File: config.mk
export PLATFORM = asap7
export DESIGN_NAME = iter_counter
export DESIGN_NICKNAME = d
export VERILOG_FILES = /design/src/rtl/iter_counter.sv
export SDC_FILE = /design/constraint.sdc
export NUM_CORES = 1
export LEC_CHECK = 0
export ABC_AREA = 1
export BUFFER_PORTS_ARGS = -buffer_cell BUFx2_ASAP7_75t_R
export CAP_MARGIN = 30
export CORE_MARGIN = 2
export CORE_UTILIZATION = 55
export CORNER = TC
export CTS_BUF_LIST = BUFx4_ASAP7_75t_R BUFx8_ASAP7_75t_R
export DETAILED_ROUTE_END_ITERATION = 10
export PLACE_DENSITY = 0.8
export SYNTH_ARGS = -nofsm -noshare
export SYNTH_HDL_FRONTEND = slang
export SYNTH_SLANG_ARGS = --single-unit
File: constraint.sdc
# times in ps, capacitances in fF
create_clock -name clk -period 300 [get_ports clk]
set_input_delay 90 -clock clk [delete_from_list [all_inputs] [get_ports clk]]
set_output_delay 90 -clock clk [all_outputs]
set_load 5 [all_outputs]
File: src/rtl/iter_counter.sv
// Programmable iteration counter (up/down, one-shot/auto-reload) with start/busy/done FSM.
// Optional ITER_PRESCALE_EN macro adds a per-step prescaler (presc input).
module iter_counter #(
  parameter int DW   = 8,
  parameter int INIT = 7
`ifdef ITER_PRESCALE_EN
  , parameter int PRESCALE_W = 4
`endif
) (
  input  logic          clk,
  input  logic          reset,
  input  logic          start,
  input  logic          abort,
  input  logic          ena,
  input  logic          up,
  input  logic          auto_reload,
  input  logic [DW-1:0] load_val,
`ifdef ITER_PRESCALE_EN
  input  logic [PRESCALE_W-1:0] presc,
`endif
  output logic [DW-1:0] count,
  output logic          busy,
  output logic          tc,
  output logic          done,
  output logic [1:0]    state_dbg
);

  // Handshake: start is a one-cycle request accepted in any state (abort wins);
  // busy is high for the whole pass; done is a one-cycle pulse per completed pass.
  typedef enum logic [1:0] {
    S_IDLE = 2'd0,
    S_RUN  = 2'd1,
    S_DONE = 2'd2
  } state_t;

  state_t        state, state_n;
  logic [DW-1:0] count_n;
  logic          busy_n, done_n;
  logic          dir_q, dir_n;
  logic          reload_q, reload_n;
  logic [DW-1:0] target_q, target_n;
  logic [DW-1:0] load_q, load_n;
  logic          at_target;
  logic          presc_hit;

`ifdef ITER_PRESCALE_EN
  logic [PRESCALE_W-1:0] presc_q, presc_n;
  logic [PRESCALE_W-1:0] pcnt, pcnt_n;
  assign presc_hit = (pcnt == presc_q);
`else
  assign presc_hit = 1'b1;
`endif

  assign at_target = (count == target_q);
  assign tc        = (state == S_RUN) && at_target && presc_hit;
  assign state_dbg = state;

  always_comb begin
    state_n  = state;
    count_n  = count;
    busy_n   = busy;
    done_n   = 1'b0;
    dir_n    = dir_q;
    reload_n = reload_q;
    target_n = target_q;
    load_n   = load_q;
`ifdef ITER_PRESCALE_EN
    presc_n  = presc_q;
    pcnt_n   = pcnt;
`endif
    if (abort) begin
      state_n = S_IDLE;
      count_n = DW'(INIT);
      busy_n  = 1'b0;
`ifdef ITER_PRESCALE_EN
      pcnt_n  = '0;
`endif
    end else if (start) begin
      state_n  = S_RUN;
      busy_n   = 1'b1;
      dir_n    = up;
      reload_n = auto_reload;
      load_n   = load_val;
      target_n = up ? load_val : '0;
      count_n  = up ? '0 : load_val;
`ifdef ITER_PRESCALE_EN
      presc_n  = presc;
      pcnt_n   = '0;
`endif
    end else if (state == S_RUN && ena) begin
      if (presc_hit) begin
`ifdef ITER_PRESCALE_EN
        pcnt_n = '0;
`endif
        if (at_target) begin
          done_n = 1'b1;
          if (reload_q) begin
            count_n = dir_q ? '0 : load_q;
          end else begin
            state_n = S_DONE;
            busy_n  = 1'b0;
          end
        end else begin
          count_n = dir_q ? count + 1'b1 : count - 1'b1;
        end
      end else begin
`ifdef ITER_PRESCALE_EN
        pcnt_n = pcnt + 1'b1;
`endif
      end
    end
  end

  always_ff @(posedge clk) begin
    if (reset) begin
      state    <= S_IDLE;
      count    <= DW'(INIT);
      busy     <= 1'b0;
      done     <= 1'b0;
      dir_q    <= 1'b0;
      reload_q <= 1'b0;
      target_q <= '0;
      load_q   <= '0;
`ifdef ITER_PRESCALE_EN
      presc_q  <= '0;
      pcnt     <= '0;
`endif
    end else begin
      state    <= state_n;
      count    <= count_n;
      busy     <= busy_n;
      done     <= done_n;
      dir_q    <= dir_n;
      reload_q <= reload_n;
      target_q <= target_n;
      load_q   <= load_n;
`ifdef ITER_PRESCALE_EN
      presc_q  <= presc_n;
      pcnt     <= pcnt_n;
`endif
    end
  end

endmodule

==> results of run 1 <==
-- layer usage --
layer / vias to the layer above / global-route usage [%] / routed length, µm
M3: 104 / 11.09 / 288
M7: - / 0 / 0
M2: 1127 / 11.70 / 223
M1: 914 / - / -
M6: 0 / 0 / 0
M4: 23 / 1.800 / 45
M5: 0 / 1.486 / 15
-- layout make-up --
type | count | area (µm²) | area share, %
multi-input combinational | 176 | 19.67 | 53.60
sequential | 29 | 8.471 | 23.08
timing repair buffer | 51 | 4.199 | 11.44
inverter | 43 | 1.997 | 5.443
tap | 54 | 1.575 | 4.291
clock buffer | 7 | 0.7873 | 2.145
-- logic make-up after synthesis --
group                    after synthesis
AND/OR/NAND/NOR                       79
AO/OA/AOI/OAI                         78
buffers and inverters                 57
flip-flops                            29
XOR/XNOR                              18
adder cells (fa/ha/maj)                1
-- registers in the layout (all words and copies together), names as in the netlist --
| register | count |
|---|---|
| count | 8 |
| load_q | 8 |
| target_q | 8 |
| state_dbg | 2 |
| dir_q | 1 |
| done | 1 |
| reload_q | 1 |
-- worst max-delay path, delay by kind of cell, from the launching register on --
kind                      cells  cell delay, ps
xor gates and xnor gates      1              26
buffers and inverters         2              29
DFF                           1              65
and+or+nand+nor               4              76
-- repair_timing --
item / CTS / global route
resized for setup: 3 / 4
endpoints found under the setup margin: 1 / 2
pin swaps: 3 / 2
cloned: 0 / 0
hold buffers: 0 / 0
setup buffers: 1 / 2
-- through the flow --
stage	hold WS (ps)	setup WS [ps]
2_1_floorplan	63.81	-3.783
3_3_place_gp	68.24	9.865
4_1_cts	54.70	-44.26
3_5_place_dp	67.46	7.815
5_1_grt	55.27	-47.50
6_report	55.04	-39.86
-- worst max path at each step --
stage	startpoint	end	cells after the start
floorplan	count[2]$_SDFFE_PP1P_	tc	7
global placement	count[1]$_SDFFE_PP1P_	tc	7
detailed placement	count[1]$_SDFFE_PP1P_	tc	7
CTS	count[1]$_SDFFE_PP1P_	tc	7
global route	count[2]$_SDFFE_PP1P_	tc	7
finish	count[1]$_SDFFE_PP1P_	tc	7
-- cell usage in the layout, fill, tap and decap left out --
cell      netlist  routed
AND2x4          2       2
NOR2x1         14      14
INVx6           0       1
NAND2x1        19      19
XNOR2x2         2       2
DFFHQNx1       29      28
INVx2           2       3
OR3x1          15      15
XNOR2x1         8       8
AOI211x1        2       2
BUFx4           0       6
BUFx3           0      25
XOR2x2          8       8
INVx1          40      39
AOI21x1        27      27
AND3x4          1       1
BUFx2           7      24
AND3x1          7       7
OA211x2         2       2
OAI21x1        22      22
FAx1            1       1
BUFx8           1       1
OA21x2          5       5
NOR2x2          3       3
AO21x1         20      20
DFFHQNx2        0       1
NAND3x1         3       3
NAND2x2         6       6
BUFx6f          4       1
AND2x2          8       8
BUFx4f          2       1
AND4x1          1       1
-- where the power goes --
part	total, mW	switching [mW]	internal (mW)
clock network	0.0852	0.0382	0.0470
registers	0.124	0.00382	0.120
logic	0.101	0.0579	0.0435
==> impl_metrics.py, run 1 <==
metrics = {
    "setup_path": {
        "ff2ff_path_depth": 11,
        "worst_path_max_delay_cell": "DFFHQNx2",
        "crit_path_cell_trace": "XNOR2x1 -> NAND2x1 -> NOR2x2 -> NAND2x2 -> INVx6 -> AND3x4 -> BUFx6f",
        "cp.arrival_ps": 250,
        "crit_required_ps": 210,
        "reg2reg_slack_ps": 9,
        "path_class": "reg -> out",
        "crit_fanout": 2,
        "slowest_delay_ps": 65,
        "rr_startpoint": "target_q[3]$_SDFFE_PP0P_",
        "cp-end-kind": "output port",
        "critPathLaunchType": "register",
        "r2r_end": "count[1]$_SDFFE_PP1P_",
    },
    "power": {
        "p_leak_nw": 32.40,
        "power_density_nw_per_um2": 8471,
        "power.total_uw": 310.9,
        "max-vdd-ir-drop_v": 0.002253,
    },
    "yosys": {
        "synth_commonest_cells": "INVx1 (40), DFFHQNx1 (29), AOI21x1 (27)",
        "synth_top_flop_cell": "DFFHQNx1",
        "synth_comb_area_leader": "compound AO/OA/AOI/OAI gates",
        "synth_fa_ha_area_share_pct": 0.6461,
        "synthArstFlopShare_pct": 0,
        "syn_inst": 262,
        "synth_simple_gate_area_share_pct": 25.01,
        "synth-xor-area-share_pct": 9.506,
        "synth.ff_latch_count": 29,
        "synth_compound_area_share_pct": 27.09,
        "synth.net_count": 278,
        "synth_top_area_cell": "DFFHQNx1",
        "yosysTopAreaCellShare_pct": 26.77,
        "yosysUniqueCellTypes": 29,
        "synth.area.top_cells": "DFFHQNx1 (27%), AOI21x1 (10%), OAI21x1 (8.1%)",
        "synth_most_common_cell": "INVx1",
        "yosysSeqAreaShare_pct": 26.77,
        "syn_area_per_cell_um2": 0.1206,
        "ys_warn_count": 1,
        "syn-cell-area_um2": 31.60,
    },
    "floorplanning": {
        "ioPinCount": 28,
        "start_util_pct": 57.74,
        "rows": 27,
        "die_h_um": 11.58,
        "die_area_um2": 134.1,
        "core_area_um2": 54.72,
        "die_w_um": 11.58,
    },
    "clock_network": {
        "clk_pin_slew_ps": 19,
        "clk_path_buf_depth": 2,
        "clock_latency_ps": 54,
        "cts_tree": "done",
        "cts-root-buf": "BUFx4",
        "htreeDepth": 2,
        "clock-sinks": 29,
        "cts_made_buffers": 5,
    },
    "layout": {
        "fillers": 304,
        "diodes": 0,
        "drive_gt1_share_pct": 32.68,
        "final_area_um2": 36.70,
        "instances_no_fill": 360,
        "syn_to_final_growth_pct": 16.15,
        "fin_util_pct": 67.07,
        "fin_nets": 322,
    },
    "run_status": {
        "violations": "negative setup slack",
        "outcome": "finished with violations",
    },
    "drt": {
        "drc": 0,
        "drt_iter0_markers": 44,
        "firstDrtPassIters": 3,
        "ant_nets": 0,
        "vias": 2168,
        "routed_wl_um": 573,
        "routed_via_density": 6.022,
        "post_drt_wl_per_cell_um": 1.592,
    },
    "hold_path": {
        "hold_start": "ena",
        "hold_path_end": "done$_SDFF_PP0_",
        "min_delay_path_depth": 2,
        "min_path_type": "in -> reg",
    },
    "timing": {
        "rsz0062_at_grt": "yes",
        "min_period_over_period_pct": 113.3,
        "setup_viol": 1,
        "final_max_slew_viol_count": 0,
        "hold_viol": 0,
        "clock_skew_ps": 2.726,
        "worst_slack_ps": -39.86,
        "slew_headroom_pct": 78.29,
        "max_freq_mhz": 2942,
        "fin_tns_setup_ps": -39.86,
        "worstMarginPinSlew_ps": 69.47,
        "min_period_ps": 339.9,
    },
    "global_routing": {
        "grt_usage_pct": 5.398,
        "grt_max_degree": 18,
        "grt_overflow": 0,
        "grt_pass1_wl_um": 969,
        "grt_pass1_vias": 2112,
    },
    "place": {
        "io_buffers": 27,
        "dp_cells": 350,
        "hpwl_um": 484.5,
        "placed_area_um2": 35.50,
        "gp_congestion": 0.5303,
    },
    "run": {
        "maxCapViolations": 0,
    },
}
(Power assumes the default switching activity.)
==> run 2: changes to the inputs <==
--- a/config.mk
+++ b/config.mk
@@ -9,11 +9,11 @@
 export BUFFER_PORTS_ARGS = -buffer_cell BUFx2_ASAP7_75t_R
 export CAP_MARGIN = 30
 export CORE_MARGIN = 2
-export CORE_UTILIZATION = 55
+export CORE_UTILIZATION = 45
 export CORNER = TC
 export CTS_BUF_LIST = BUFx4_ASAP7_75t_R BUFx8_ASAP7_75t_R
 export DETAILED_ROUTE_END_ITERATION = 10
-export PLACE_DENSITY = 0.8
+export PLACE_DENSITY = 0.68
 export SYNTH_ARGS = -nofsm -noshare
 export SYNTH_HDL_FRONTEND = slang
 export SYNTH_SLANG_ARGS = --single-unit
==> run 2 against run 1 <==
Net effect: the run still ends with negative setup slack unresolved; clock power rose by 0.8%; final area unchanged; worst setup slack got worse by 3.1 ps; critical endpoint unchanged; largest cell class unchanged; non-clock buffer count shrank 2; routed wire length is 7.7% higher; highest routed layer unchanged.
==> impl_metrics.py, run 2 (same netlist as run 1, synthesis figures left out) <==
metrics = {
    "power": {
        "combPwrFrac_pct": 32.6,
        "p_leak_nw": 31.99,
        "clkPwrFrac_pct": 27.6,
        "p_seq_share_pct": 39.8,
        "p_sw_uw": 101.0,
        "power_density_nw_per_um2": 8495,
        "power.total_uw": 311.8,
        "switching_share_pct": 32.39,
        "p_int_uw": 210.7,
        "max-vdd-ir-drop_v": 0.002633,
    },
    "layout": {
        "reg_top3": "count (8), load_q (8), target_q (8)",
        "final_common_cell": "INVx1",
        "drive_gt1_share_pct": 31.91,
        "fillers": 376,
        "final_area_um2": 36.70,
        "diodes": 0,
        "syn_to_final_growth_pct": 16.15,
        "layout_common_cells": "INVx1 (40), DFFHQNx1 (28), AOI21x1 (27)",
        "fin_nets": 320,
    },
    "floorplanning": {
        "rows": 30,
        "die_h_um": 12.38,
        "die_w_um": 12.38,
        "die_area_um2": 153.2,
        "core_area_um2": 67.36,
        "ioPinCount": 28,
        "start_util_pct": 46.90,
    },
    "run_status": {
        "outcome": "finished with violations",
        "violations": "negative setup slack",
    },
    "global_routing": {
        "grt_pass1_vias": 2079,
        "grt_use_m4_pct": 1.596,
        "grt_overflow": 0,
        "grtUsagem3_pct": 9.982,
        "grt_pass1_wl_um": 1016,
        "use_m2_pct": 11.92,
        "grt_busiest_layer": "M2",
        "grt_max_degree": 17,
        "grt_usage_pct": 5.160,
    },
    "clock_network": {
        "clk_pin_slew_ps": 19,
        "clock_latency_ps": 53,
        "cts_tree": "done",
        "cts-root-buf": "BUFx4",
        "cts_made_buffers": 5,
        "clk_path_buf_depth": 2,
        "cts_hold_buf": 0,
        "clock-sinks": 29,
        "htreeDepth": 2,
    },
    "setup_path": {
        "r2r_end": "count[1]$_SDFFE_PP1P_",
        "critPathLaunchType": "register",
        "rr_startpoint": "target_q[4]$_SDFFE_PP0P_",
        "crit_buf_inv": 2,
        "crit_family": "simple AND/OR/NAND/NOR gates",
        "crit_path_cell_trace": "XNOR2x1 -> NAND2x1 -> NOR2x2 -> NAND2x2 -> INVx6 -> AND3x4 -> BUFx6f",
        "crit_required_ps": 210,
        "cp-end-kind": "output port",
        "worst_path_max_delay_cell": "DFFHQNx1",
        "reg2reg_slack_ps": 12,
        "crit_fanout": 2,
        "path_class": "reg -> out",
        "slowest_delay_ps": 61,
        "ff2ff_path_depth": 10,
        "cp.arrival_ps": 253,
    },
    "drt": {
        "firstDrtPassIters": 3,
        "drc": 0,
        "routed_wl_um": 617,
        "routed_via_density": 6.137,
        "post_drt_wl_per_cell_um": 1.695,
        "vias": 2234,
        "drt_iter0_markers": 74,
        "ant_nets": 0,
    },
    "run": {
        "maxCapViolations": 0,
    },
    "place": {
        "hpwl_um": 505.4,
        "dpl_worst_slack_ps": 9.265,
        "gp_congestion": 0.5198,
        "placed_area_um2": 35.74,
        "io_buffers": 27,
    },
    "hold_path": {
        "hold_start": "ena",
        "min_delay_path_depth": 2,
        "min_path_type": "in -> reg",
        "hold_path_end": "done$_SDFF_PP0_",
    },
    "timing": {
        "hold_viol": 0,
        "worstMarginPinSlew_ps": 58.90,
        "final_max_slew_viol_count": 0,
        "min_period_over_period_pct": 114.3,
        "max_freq_mhz": 2916,
        "clock_skew_ps": 2.234,
        "rsz0062_at_grt": "yes",
        "worst_slack_ps": -42.94,
        "min_period_ps": 342.9,
        "slew_headroom_pct": 81.59,
        "fin_tns_setup_ps": -42.94,
        "setup_viol": 1,
    },
}
run 2: cell types whose count changed in the layout (fill, tap and decap cells not counted):
cell,change
INVx2,-1
BUFx3,-3
BUFx2,+1
BUFx4f,-1
INVx1,+1
BUFx6f,+1
run 2: repair_timing:
action                                  4_1_cts  5_1_grt
pin swaps                                     4        2
setup buffers                                 1        0
gates resized for setup                       3        1
endpoints found under the setup margin        1        4
run 2: per-layer routing:
metal,share of wire (%),wire (µm)
M2,42,257
M3,48,296
M4,5.8,36
M5,4.1,25
M6,0,0
M7,0,0
run 2: cell type report:
type                    instances  area [µm²]  area share [%]
clock buffers                   7      0.7873           2.145
inverters                      43       1.983           5.403
multi-input cells             176       19.67           53.60
flip-flops and latches         29       8.471           23.08
well taps                      60       1.750           4.768
repair buffers                 49       4.039           11.01
run 2: through the flow:
step                      cells  hold slack (ps)  utilization [%]
final                       364            54.64            54.48
after CTS                   364            54.19            54.46
after global routing        364            52.73            54.48
after floorplan             262            63.81                -
after global placement      356            67.38            53.05
after detailed placement    356            67.36            53.05
run 2: worst max-delay path by stage:
stage | startpoint | end | cells after the start
after floorplan | count[2]$_SDFFE_PP1P_ | tc | 7
after global placement | target_q[4]$_SDFFE_PP0P_ | tc | 7
after detailed placement | target_q[4]$_SDFFE_PP0P_ | tc | 7
after CTS | target_q[5]$_SDFFE_PP0P_ | tc | 7
after global routing | target_q[4]$_SDFFE_PP0P_ | tc | 7
final | target_q[4]$_SDFFE_PP0P_ | tc | 7
run 2: power by group through the flow:
stage | clock (mW) | combinational (mW) | sequential [mW]
finish | 0.0859 | 0.102 | 0.124
detailed placement | 0 | 0.101 | 0.129
global route | 0.0902 | 0.106 | 0.124
floorplan | 0 | 0.0853 | 0.129
global placement | 0 | 0.101 | 0.128
CTS | 0.0859 | 0.102 | 0.124
==> run 3: changes to the inputs <==
--- a/config.mk
+++ b/config.mk
@@ -9,11 +9,11 @@
 export BUFFER_PORTS_ARGS = -buffer_cell BUFx2_ASAP7_75t_R
 export CAP_MARGIN = 30
 export CORE_MARGIN = 2
-export CORE_UTILIZATION = 45
+export CORE_UTILIZATION = 25
 export CORNER = TC
 export CTS_BUF_LIST = BUFx4_ASAP7_75t_R BUFx8_ASAP7_75t_R
 export DETAILED_ROUTE_END_ITERATION = 10
-export PLACE_DENSITY = 0.68
+export REMOVE_ABC_BUFFERS = 1
 export SYNTH_ARGS = -nofsm -noshare
 export SYNTH_HDL_FRONTEND = slang
 export SYNTH_SLANG_ARGS = --single-unit
==> run 3 against run 2 <==
Net effect: the flow still finishes with violations (negative setup slack); non-clock buffer count down 1; global-route usage down 1.6 points; clock skew up 0.23 ps; critical path depth unchanged; final area up 1.4%; clock power down 0.9%; via count down 2.3%; largest cell class unchanged; largest power group unchanged; highest routed layer unchanged.
==> impl_metrics.py, run 3 (same netlist as run 1, synthesis figures left out) <==
metrics = {
    "run_status": {
        "outcome": "finished with violations",
        "violations": "negative setup slack",
    },
    "layout": {
        "reg_top3": "count (8), load_q (8), target_q (8)",
        "fin_util_pct": 30.06,
        "layout_common_cells": "INVx1 (40), DFFHQNx1 (29), AOI21x1 (27)",
        "multi_input_area_um2": 19.67,
        "final_area_um2": 37.19,
        "diodes": 0,
        "seq_area_um2": 8.456,
        "drive_gt1_share_pct": 31.58,
        "fillers": 606,
        "fin_nets": 319,
        "final_common_cell": "INVx1",
        "syn_to_final_growth_pct": 17.72,
    },
    "floorplanning": {
        "ioPinCount": 28,
        "core_area_um2": 123.7,
        "rows": 41,
        "die_area_um2": 232.3,
        "die_h_um": 15.24,
        "die_w_um": 15.24,
        "start_util_pct": 25.53,
    },
    "hold_path": {
        "hold_start": "ena",
        "min_path_type": "in -> reg",
        "min_delay_path_depth": 2,
        "hold_path_end": "done$_SDFF_PP0_",
    },
    "timing": {
        "hold_viol": 0,
        "setup_viol": 1,
        "min_period_over_period_pct": 112.4,
        "max_freq_mhz": 2965,
        "clock_skew_ps": 2.466,
        "rsz0062_at_grt": "yes",
        "final_max_slew_viol_count": 0,
        "worst_slack_ps": -37.32,
        "worstMarginPinSlew_ps": 58.57,
        "min_period_ps": 337.3,
        "slew_headroom_pct": 81.70,
    },
    "clock_network": {
        "cts_made_buffers": 5,
        "cts_tree": "done",
        "clk_pin_slew_ps": 19,
        "clk_path_buf_depth": 2,
        "clock_latency_ps": 53,
        "htreeDepth": 2,
        "cts-root-buf": "BUFx4",
        "clock-sinks": 29,
        "cts_setup_buffers": 0,
        "cts_hold_buf": 0,
    },
    "drt": {
        "routed_via_density": 5.653,
        "post_drt_wl_per_cell_um": 1.689,
        "drc": 0,
        "firstDrtPassIters": 4,
        "vias": 2182,
        "ant_nets": 0,
        "drt_iter0_markers": 35,
        "routed_wl_um": 652,
    },
    "setup_path": {
        "r2r_end": "count[1]$_SDFFE_PP1P_",
        "cp.arrival_ps": 247,
        "path_class": "reg -> out",
        "cp-end-kind": "output port",
        "critPathLaunchType": "register",
        "crit_fanout": 2,
        "ff2ff_path_depth": 10,
        "rr_startpoint": "target_q[4]$_SDFFE_PP0P_",
        "reg2reg_slack_ps": 18,
        "crit_required_ps": 210,
    },
    "global_routing": {
        "grt_max_degree": 17,
        "grt_pass1_wl_um": 1080,
        "grt_overflow": 0,
        "grt_usage_pct": 3.606,
        "grt_pass1_vias": 2125,
    },
    "place": {
        "io_buffers": 27,
        "hpwl_um": 551.8,
        "dpl_worst_slack_ps": 11.44,
        "placed_area_um2": 36.29,
        "gp_congestion": 0.5491,
    },
    "power": {
        "p_leak_nw": 31.60,
        "max-vdd-ir-drop_v": 0.002491,
        "power_density_nw_per_um2": 8346,
        "power.total_uw": 310.4,
    },
    "run": {
        "maxCapViolations": 0,
    },
}
==> run 3: cell types whose count changed in the layout (fill, tap and decap cells not counted) <==
cell / before / now
DFFHQNx2: 1 / 0
BUFx6f: 2 / 1
BUFx8: 1 / 0
INVx6: 1 / 0
DFFHQNx1: 28 / 29
BUFx4: 6 / 8
INVx5: 0 / 1
==> run 3: critical path, stage by stage, from the launching register on <==
cell	delay, ps
DFFHQNx1	64
XNOR2x1	31
NAND2x2	16
NOR2x2	13
NAND2x2	17
INVx5	9
AND3x4	24
BUFx6f	20
==> run 3: worst max-delay path by stage <==
| stage | start | endpoint | slack [ps] |
|---|---|---|---|
| finish | count[2]$_SDFFE_PP1P_ | tc | -37 |
| floorplan | start | count[3]$_SDFFE_PP0P_ | -29 |
| global route | count[2]$_SDFFE_PP1P_ | tc | -49 |
| global placement | count[2]$_SDFFE_PP1P_ | tc | 12 |
| CTS | count[2]$_SDFFE_PP1P_ | tc | -40 |
| detailed placement | count[2]$_SDFFE_PP1P_ | tc | 11 |
==> run 3: final cells by class <==
class / count / area share [%]
inverter: 43 / 5.292
multi-input combinational: 176 / 52.88
timing repair buffer: 48 / 10.47
sequential: 29 / 22.74
clock buffer: 8 / 2.195
tap: 82 / 6.429
==> run 3: metal layers <==
metal | track usage [%] | routed length (µm) | vias to the layer above
M7 | 0 | 0 | -
M6 | 0 | 0 | 0
M5 | 1.589 | 39 | 0
M4 | 0.9564 | 34 | 24
M3 | 7.057 | 313 | 71
M2 | 7.987 | 266 | 1179
M1 | - | - | 908
==> run 3: power by group <==
part	internal [mW]	switching, mW	leakage [nW]
Sequential	0.120	0.00375	6.43
Combinational	0.0430	0.0583	24.2
Clock	0.0475	0.0375	0.955
Total	0.211	0.0996	31.6
==> run 3: timing repair <==
| action | 4_1_cts | 5_1_grt |
|---|---|---|
| pin swaps | 4 | 1 |
| hold endpoints to repair | 0 | 0 |
| setup endpoints to repair | 1 | 2 |
| gates resized for setup | 3 | 1 |
==> run 3: through the flow <==
stage                     setup TNS (ps)  hold WS (ps)  std cells
final                             -37.32         55.08        386
after global routing              -48.84         52.86        386
after CTS                         -39.52         54.15        386
after detailed placement               0         68.03        378
after global placement                 0         67.91        378
after floorplan                   -240.1         63.35        248
